`config.mk`:
```
export PLATFORM = asap7
export DESIGN_NAME = mem_arbiter_flat
export DESIGN_NICKNAME = d
export VERILOG_FILES = /design/src/rtl/mem_arbiter_pkg.sv /design/src/rtl/mem_arbiter_if.sv /design/src/rtl/mem_arbiter.sv /design/src/flat_wrapper.sv
export SDC_FILE = /design/constraint.sdc
export NUM_CORES = 1
export LEC_CHECK = 0
export ABC_AREA = 1
export ABC_CLOCK_PERIOD_IN_PS = 670
export CELL_PAD_IN_SITES_DETAIL_PLACEMENT = 0
export CELL_PAD_IN_SITES_GLOBAL_PLACEMENT = 1
export CORE_UTILIZATION = 30
export CORNER = WC
export CTS_CLUSTER_SIZE = 16
export DETAILED_ROUTE_END_ITERATION = 16
export DONT_BUFFER_PORTS = 1
export GPL_TIMING_DRIVEN = 0
export PLACE_DENSITY_LB_ADDON = 0.3
export SYNTH_ARGS = -nofsm -noshare
export SYNTH_HDL_FRONTEND = slang
export SYNTH_SLANG_ARGS = --single-unit
```
`constraint.sdc`:
```
# times in ps, capacitances in fF
create_clock -name clk -period 670 [get_ports clk]
set_input_delay 67 -clock clk [delete_from_list [all_inputs] [get_ports clk]]
set_output_delay 67 -clock clk [all_outputs]
set_load 3 [all_outputs]
```
`src/rtl/mem_arbiter_pkg.sv`:
```
// mem_arbiter_pkg
// Shared definitions for the memory arbiter: the data word width, the
// arbiter FSM state encoding, the requester port IDs and a round-robin
// helper that names the port not granted last.
package mem_arbiter_pkg;

    localparam int WORD_W = 16;

    typedef logic [WORD_W-1:0] word_t;

    typedef enum logic [1:0] {
        ST_IDLE   = 2'd0,
        ST_ACCESS = 2'd1,
        ST_DONE   = 2'd2
    } state_t;

    typedef enum logic {
        PORT_IF = 1'b0,
        PORT_LS = 1'b1
    } port_t;

    function automatic port_t other_port(input port_t p);
        return (p == PORT_IF) ? PORT_LS : PORT_IF;
    endfunction

endpackage

```
`src/rtl/mem_arbiter_if.sv`:
```
// mem_arbiter_if
// Memory-side bus between the arbiter and a single-ported memory.
//   req   : access request, held for the whole access
//   we    : write enable (0 for fetches and loads)
//   addr  : word address of the granted transaction
//   wdata : store data (zero for fetches and loads)
//   rdata : read data, valid while ready is high
//   ready : completion strobe from the memory
// master modport = arbiter side, slave modport = memory side.
interface mem_arbiter_if;
    import mem_arbiter_pkg::*;

    logic  req;
    logic  we;
    word_t addr;
    word_t wdata;
    word_t rdata;
    logic  ready;

    modport master (
        output req, we, addr, wdata,
        input  rdata, ready
    );

    modport slave (
        input  req, we, addr, wdata,
        output rdata, ready
    );

endinterface

```
`src/rtl/mem_arbiter.sv`:
```
// mem_arbiter
// Shares one memory port between the instruction-fetch (IF) and the
// load/store (LS) requesters. A three-state FSM (IDLE -> ACCESS -> DONE)
// grants one transaction at a time, breaking ties round-robin, and aborts
// an access with err if the memory does not answer within TIMEOUT cycles.
// Ports:
//   clk, reset (async, active-low)
//   if_req, if_addr -> if_done, if_rdata   : fetch requester
//   ls_req, ls_we, ls_addr, ls_wdata
//                   -> ls_done, ls_rdata   : load/store requester
//   err                                    : abort flag, pulses with done
//   mem (mem_arbiter_if.master)            : memory bus
// All outputs are registered.
module mem_arbiter
    import mem_arbiter_pkg::*;
#(
    parameter int unsigned TIMEOUT = 15
)
(
    input  logic                clk,
    input  logic                reset,
    input  logic                if_req,
    input  word_t               if_addr,
    output logic                if_done,
    output word_t               if_rdata,
    input  logic                ls_req,
    input  logic                ls_we,
    input  word_t               ls_addr,
    input  word_t               ls_wdata,
    output logic                ls_done,
    output word_t               ls_rdata,
    output logic                err,
    mem_arbiter_if.master       mem
);

    // Abort fires on the edge that closes the TIMEOUT-th ACCESS cycle.
    localparam logic [7:0] TIMEOUT_LAST = 8'(TIMEOUT - 1);

    state_t     state;
    port_t      winner;
    port_t      last_gnt;
    port_t      pick;
    logic [7:0] count;

    // Round-robin chooser: on a tie the port not granted last wins,
    // otherwise the only active requester wins.
    always_comb begin
        pick = PORT_IF;
        if (if_req && ls_req) begin
            pick = other_port(last_gnt);
        end else if (ls_req) begin
            pick = PORT_LS;
        end
    end

    // Arbiter FSM with registered outputs. Done and err are single-cycle
    // pulses, so they default low every cycle and are set only on the
    // ACCESS -> DONE edge.
    always_ff @(posedge clk or negedge reset) begin
        if (!reset) begin
            state     <= ST_IDLE;
            winner    <= PORT_IF;
            last_gnt  <= PORT_LS;
            count     <= '0;
            mem.req   <= 1'b0;
            mem.we    <= 1'b0;
            mem.addr  <= '0;
            mem.wdata <= '0;
            if_done   <= 1'b0;
            ls_done   <= 1'b0;
            err       <= 1'b0;
            if_rdata  <= '0;
            ls_rdata  <= '0;
        end else begin
            if_done <= 1'b0;
            ls_done <= 1'b0;
            err     <= 1'b0;
            case (state)
                ST_IDLE: begin
                    if (if_req || ls_req) begin
                        winner   <= pick;
                        last_gnt <= pick;
                        count    <= '0;
                        mem.req  <= 1'b1;
                        if (pick == PORT_IF) begin
                            mem.we    <= 1'b0;
                            mem.addr  <= if_addr;
                            mem.wdata <= '0;
                        end else begin
                            mem.we    <= ls_we;
                            mem.addr  <= ls_addr;
                            mem.wdata <= ls_we ? ls_wdata : '0;
                        end
                        state <= ST_ACCESS;
                    end
                end
                ST_ACCESS: begin
                    if (mem.ready) begin
                        mem.req <= 1'b0;
                        if (!mem.we) begin
                            if (winner == PORT_IF) begin
                                if_rdata <= mem.rdata;
                            end else begin
                                ls_rdata <= mem.rdata;
                            end
                        end
                        if_done <= (winner == PORT_IF);
                        ls_done <= (winner == PORT_LS);
                        state   <= ST_DONE;
                    end else if (count == TIMEOUT_LAST) begin
                        // Timed-out reads return zero; stores keep old data.
                        mem.req <= 1'b0;
                        if (!mem.we) begin
                            if (winner == PORT_IF) begin
                                if_rdata <= '0;
                            end else begin
                                ls_rdata <= '0;
                            end
                        end
                        if_done <= (winner == PORT_IF);
                        ls_done <= (winner == PORT_LS);
                        err     <= 1'b1;
                        state   <= ST_DONE;
                    end else begin
                        count <= count + 8'd1;
                    end
                end
                ST_DONE: begin
                    mem.req <= 1'b0;
                    state   <= ST_IDLE;
                end
                default: begin
                    mem.req <= 1'b0;
                    state   <= ST_IDLE;
                end
            endcase
        end
    end

endmodule

```
`src/flat_wrapper.sv`:
```
// flat-port wrapper written by rule: the top's interface ports become plain ports
module mem_arbiter_flat import mem_arbiter_pkg::*;
#(
    parameter int unsigned TIMEOUT = 15
)
  (clk, reset, if_req, if_addr, if_done, if_rdata, ls_req, ls_we, ls_addr, ls_wdata, ls_done, ls_rdata, err, mem_req, mem_we, mem_addr, mem_wdata, mem_rdata, mem_ready);
  mem_arbiter_if mem_i ();
  input  logic clk;
  input  logic reset;
  input  logic if_req;
  input  word_t if_addr;
  output logic if_done;
  output word_t if_rdata;
  input  logic ls_req;
  input  logic ls_we;
  input  word_t ls_addr;
  input  word_t ls_wdata;
  output logic ls_done;
  output word_t ls_rdata;
  output logic err;
  output wire logic [$bits(mem_i.req)-1:0] mem_req;
  output wire logic [$bits(mem_i.we)-1:0] mem_we;
  output wire logic [$bits(mem_i.addr)-1:0] mem_addr;
  output wire logic [$bits(mem_i.wdata)-1:0] mem_wdata;
  input wire logic [$bits(mem_i.rdata)-1:0] mem_rdata;
  input wire logic [$bits(mem_i.ready)-1:0] mem_ready;
  assign mem_req = mem_i.req;
  assign mem_we = mem_i.we;
  assign mem_addr = mem_i.addr;
  assign mem_wdata = mem_i.wdata;
  assign mem_i.rdata = mem_rdata;
  assign mem_i.ready = mem_ready;
  mem_arbiter #(.TIMEOUT(TIMEOUT)) u_core (.clk(clk), .reset(reset), .if_req(if_req), .if_addr(if_addr), .if_done(if_done), .if_rdata(if_rdata), .ls_req(ls_req), .ls_we(ls_we), .ls_addr(ls_addr), .ls_wdata(ls_wdata), .ls_done(ls_done), .ls_rdata(ls_rdata), .err(err), .mem(mem_i));
endmodule
```
==> Word-level counts from Yosys, hierarchy flattened <==
Cells that the tools add are included.
{ "op_classes": {"mux": 40, "n_addsub": 1, "eq_ne": 6, "div_mod_pow": 0, "n_mul": 0, "order_cmp": 0, "n_reduce_logical": 10, "n_shift": 0, "bitwise_logic": 2} }
{ "ops": {"columns": ["cell", "count"], "rows": [
  ["two-way mux 16 bit", 15],
  ["two-way mux 8 bit", 3],
  ["two-way mux 1 bit", 16],
  ["one-hot mux 8 bit (2 select lines)", 1],
  ["AND reduction 4 bit", 3],
  ["adder 8 x 1 -> 8 bit, second input constant", 1],
  ["== test 8 x 4 -> 1 bit, second input constant", 1],
  ["two-way mux 2 bit", 3],
  ["inequality test 2 bit, second input constant", 2],
  ["one-hot mux 2 bit (2 select lines)", 1],
  ["AND reduction 2 bit", 2],
  ["nonzero test 2 bit", 2],
  ["inequality test 3 x 2 -> 1 bit, second input constant", 1],
  ["== test 2 x 1 -> 1 bit, second input constant", 1],
  ["zero test 2 bit", 1],
  ["inequality test 2 x 1 -> 1 bit, second input constant", 1],
  ["inverter 1 bit", 2],
  ["one-hot mux 1 bit (2 select lines)", 1],
  ["logical AND 1 bit", 1],
  ["logical OR 1 bit", 1]
]} }
{ "totals": {"inputBits": 70, "mem_bits_ro": 0, "ramBits": 0, "wordCells": 72, "register_bits": 81, "mem_count": 0, "latchBits": 0, "out_inout_bits": 69} }

==> Longest topological paths before layout <==
{ "depth": {"ltp_word": 4, "ltp_mapped": 9, "ltp_nobuf": 7} }

==> Least setup slack after synthesis <==
Ideal clock, no wire load.
{ "synth_timing": {"kind": "reg2reg", "start": "reg u_core.count[6]", "end": "reg u_core.if_rdata[10]", "setup_ps": 36.2, "path_buffers": 1, "synth_period_minus_slack_ps": 399.6, "arrival_ps": 363.4, "slack_ps": 270.4, "required_ps": 633.8, "stages_incl_launch_ff": 9, "path_cell_list": "DFFASRHQNx1 -> NAND2x2 -> INVx2 -> NAND2x2 -> OAI21x1 -> NAND2x2 -> BUFx12f -> OAI21x1 -> NAND2x2"} }
{ "synth_between": {"elab_chain_len": 3} }
{ "synth_rtl": {"columns": ["element", "line", "source"], "rows": [
  ["from (decl)", "mem_arbiter.sv:43", "logic [7:0] count;"],
  ["from (signal assigned)", "mem_arbiter.sv:125", "count <= count + 8'd1;"],
  ["== test 8 x 4 -> 1 bit", "mem_arbiter.sv:110", "end else if (count == TIMEOUT_LAST) begin"],
  ["nonzero test 2 bit (no source line)", null, null],
  ["AND reduction 4 bit (no source line)", null, null],
  ["to (signal assigned)", "mem_arbiter.sv:102", "if_rdata <= mem.rdata;"],
  ["to (decl)", "mem_arbiter.sv:25", "output word_t if_rdata,"]
]} }
No other way between the ends.
A chain may end at the register's enable or synchronous reset.

==> Final worst setup path <==
{ "layout_timing": {"start": "reg u_core.state[1]", "end": "reg u_core.mem.addr[13] (netlist name)"} }
{ "layout_between": {"elab_chain_len": 2} }
{ "layout_rtl": {"columns": ["element", "line", "source"], "rows": [
  ["from (decl)", "mem_arbiter.sv:39", "state_t state;"],
  ["from (signal assigned)", "mem_arbiter.sv:61", "state <= ST_IDLE;"],
  ["from (signal assigned)", "mem_arbiter.sv:94", "state <= ST_ACCESS;"],
  ["from (signal assigned)", "mem_arbiter.sv:109", "state <= ST_DONE;"],
  ["zero test 2 bit", "mem_arbiter.sv:78", "case (state)"],
  ["AND reduction 2 bit (no source line)", null, null]
]} }
No other way between the ends.

==> results.md <==
* Outcome: complete, no violations
* DIE WIDTH at 17.14 um
* RR Startpoint: u_core.state[1]$_DFFE_PN0P_
* Crit Path Class: reg2reg
* Unrepaired setup endpoints after global routing: no
* Worst R2R End: u_core.mem.addr[13]$_DFFE_PN0P_
* Hold Path Depth at 3
* Period minus WS final at 430.9 ps
* Total number of yosys warnings at 1
* Area grow syn2layout at 19.60%
* Vias at approximately 4,400
* Leak Pwr at 724.2 nW
* Global-route wire length before repair at 2223 um
* Drc violations at 0
* CTS buffer count at 9
* Post-DP HPWL at approximately 1100 um
* Antenna Nets Post-Route at 0
* Crit path DAT at between 400 and 500 ps
* Yosys top cell area share at between 40% and 50%
* Fin. Hold Viols at 0
* Fin Clk Skew at roughly 5.9 ps
* CTS tree: done
* Pwr Density at approximately 6800 nW/um^2
* Core area at ~220 um^2
* Tcrit/Tclk final at 64.31%
* Seq/Total Area, Yosys at 44.08%
* HP Class: in2reg
* Cell taking the most area after synthesis: DFFASRHQNx1
* CP startpoint kind: flip-flop
* Hold path endpoint: u_core.if_rdata[2]$_DFFE_PN0P_
* M3 wire len at around 640 um
* Post-CTS setup buffers at 0
* R2R Setup Slk at 239 ps
* Synth Cell Area at about 69 um^2
* PortBufs at 0
* Synth top area cells: DFFASRHQNx1 44%, OAI21x1 6.8%, INVx1 6.1%, NAND2x2 5.7%, NAND3x1 5.6%
* Maximum root-to-sink buffer count at 2
* Post-synthesis area per instance at roughly 0.15 um^2
* Pin count of the biggest net entering global routing at slightly above 80
* Yosys cell types at 31
* Post-Synthesis Cells at around 470
* Worst-skew pair later-pin latency at between 90 and 100 ps
* Num ports at 139
* Total global routing overflow at 0
* Drt via density at between 5 and 6
* Initial DRC count at 79
* Sink Count at 80
* Crit path required time at about 730 ps
* Die ar. at slightly below 300 um^2
* Initial Utilization at 30.75%
* # rows at 55
* CTS Hold Bufs at 63
* Dominant synthesized flop cell: DFFASRHQNx1
* Tightest Pin Transition at ~170 ps
* Post-synth ARST share at 100.0%
* Setup TNS at 0 ps
* Peak VDD IR at 2.102 mV
* Total track usage at between 5 and 6%
* M4 wire len at roughly 190 um
* Initial DRT Pass Iterations at 3
* R2r worst-path depth at 6
* Routability-driven placement congestion ratio at 0.5510
* Chip Height at roughly 17 um
* Slew headroom at between 40% and 50%
* Yosys reg bits at 80
* ANT cells at 0
* Ratio of cells with drive above 1 in the final layout at between 30% and 40%
* Max H-tree Level at 3
* Crit Path Max Fanout at 10
* Routed wire length per instance at approximately 1.9 um
* Cell with the most instances after synthesis: INVx1
* Highest Clock Rate at about 2300 MHz
* Final Max Tran Viols at 0
* Clock tree root buffer cell: BUFx4
* Layout Nets at between 600 and 700
* Hold wc startpoint: mem_rdata[2]
* Max_cap viols at 0
* Total Routed Length at 1384 um
* Vias in the first global route at about 4,400
* Pwr Total at 0.5581 mW
* Wl on M2 at 499 um
* Final setup fails at 0
* CTS clk-pin slew, worst paths at ~38 ps
* Worst Setup End Kind: flip-flop
* Synth top cells by count: 96 x INVx1, 80 x DFFASRHQNx1, 40 x OAI21x1
==> through the flow <==
step	hold slack (ps)	setup WS (ps)	area, um^2	std cells	utilization (%)
floorplan	24.16	270.4	72.26	548	-
global placement	40.98	244.2	75.47	658	33.73
detailed placement	37.81	243.4	75.47	658	33.73
CTS	0.1389	234.2	82.00	737	36.65
global route	1.176	218.5	82.29	741	36.78
finish	9.731	239.1	82.29	741	36.78
==> cell type report <==
type	count	area, um^2
buffer	40	3.980
clock buffer	13	1.575
clock inverter	3	0.2624
fill	1091	141.4
inverter	104	4.709
multi-input combinational	244	29.74
sequential	80	30.33
tap	110	3.208
tie	80	3.499
timing repair buffer	67	4.986
==> sequential cells by signal (all words and copies together), names as in the netlist, 2 cells and up <==
name,count
u_core.count,8
u_core.mem.addr,16
u_core.if_rdata,16
u_core.mem.wdata,16
u_core.state,2
u_core.ls_rdata,16
==> worst max-delay path by stage <==
stage	to	cells after the start	slack, ps	startpoint
final	u_core.mem.addr[13]$_DFFE_PN0P_	6	239	u_core.state[1]$_DFFE_PN0P_
after floorplan	u_core.if_rdata[10]$_DFFE_PN0P_	8	270	u_core.count[6]$_DFFE_PN0P_
after global placement	u_core.if_rdata[12]$_DFFE_PN0P_	8	244	u_core.count[6]$_DFFE_PN0P_
after detailed placement	u_core.if_rdata[11]$_DFFE_PN0P_	8	243	u_core.count[6]$_DFFE_PN0P_
after global routing	u_core.mem.addr[11]$_DFFE_PN0P_	6	218	u_core.state[1]$_DFFE_PN0P_
after CTS	u_core.mem.addr[13]$_DFFE_PN0P_	6	234	u_core.state[1]$_DFFE_PN0P_
==> critical path: stages, from the launching register on <==
cell and delay (ps):
DFFASRHQNx1 121, NAND2x1 46, NOR2x1 30, BUFx2 62, BUFx2 77, OAI22x1 30, BUFx2 33
==> where the power goes <==
group          switching (mW)  internal, mW  leakage, nW
Combinational           0.194         0.105          523
Sequential             0.0231         0.161          169
Clock                  0.0388        0.0355         31.8
Total                   0.256         0.302          724
==> routing by layer <==
layer	track usage [%]	up-vias	part of all wire, %
M1	-	1685	-
M2	12.09	2358	36
M3	11.20	268	46
M4	3.843	57	13
M5	1.981	0	3.9
M6	0	0	0
M7	0	-	0
==> logic make-up (layout without fill, tap and decap cells) <==
group | after synthesis | after routing | share of synthesized area [%]
AO/OA/AOI/OAI | 105 | 105 | 17.72
AND/OR/NAND/NOR | 138 | 138 | 25.28
flip-flops | 80 | 80 | 44.08
other | 1 | 80 | 0.06357
buffers and inverters | 144 | 227 | 12.63
XOR/XNOR | 1 | 1 | 0.2331
==> layout by cell type, fill, tap and decap left out, types with 2 or more instances in the layout <==
cell type,count
BUFx4,9
BUFx3,2
INVx4,4
DFFASRHQNx1,80
NAND2x1,27
BUFx10,3
NAND3x2,9
NOR2x1,29
AOI21x1,6
BUFx2,96
BUFx8,2
INVx1,96
AO32x1,16
NAND2x2,27
TIEHIx1,80
OAI22x1,17
BUFx6f,4
AO21x1,23
INVx2,6
NAND3x1,24
BUFx12f,3
OAI21x1,40
AND2x2,18
Power figures use the tool's default switching activity.
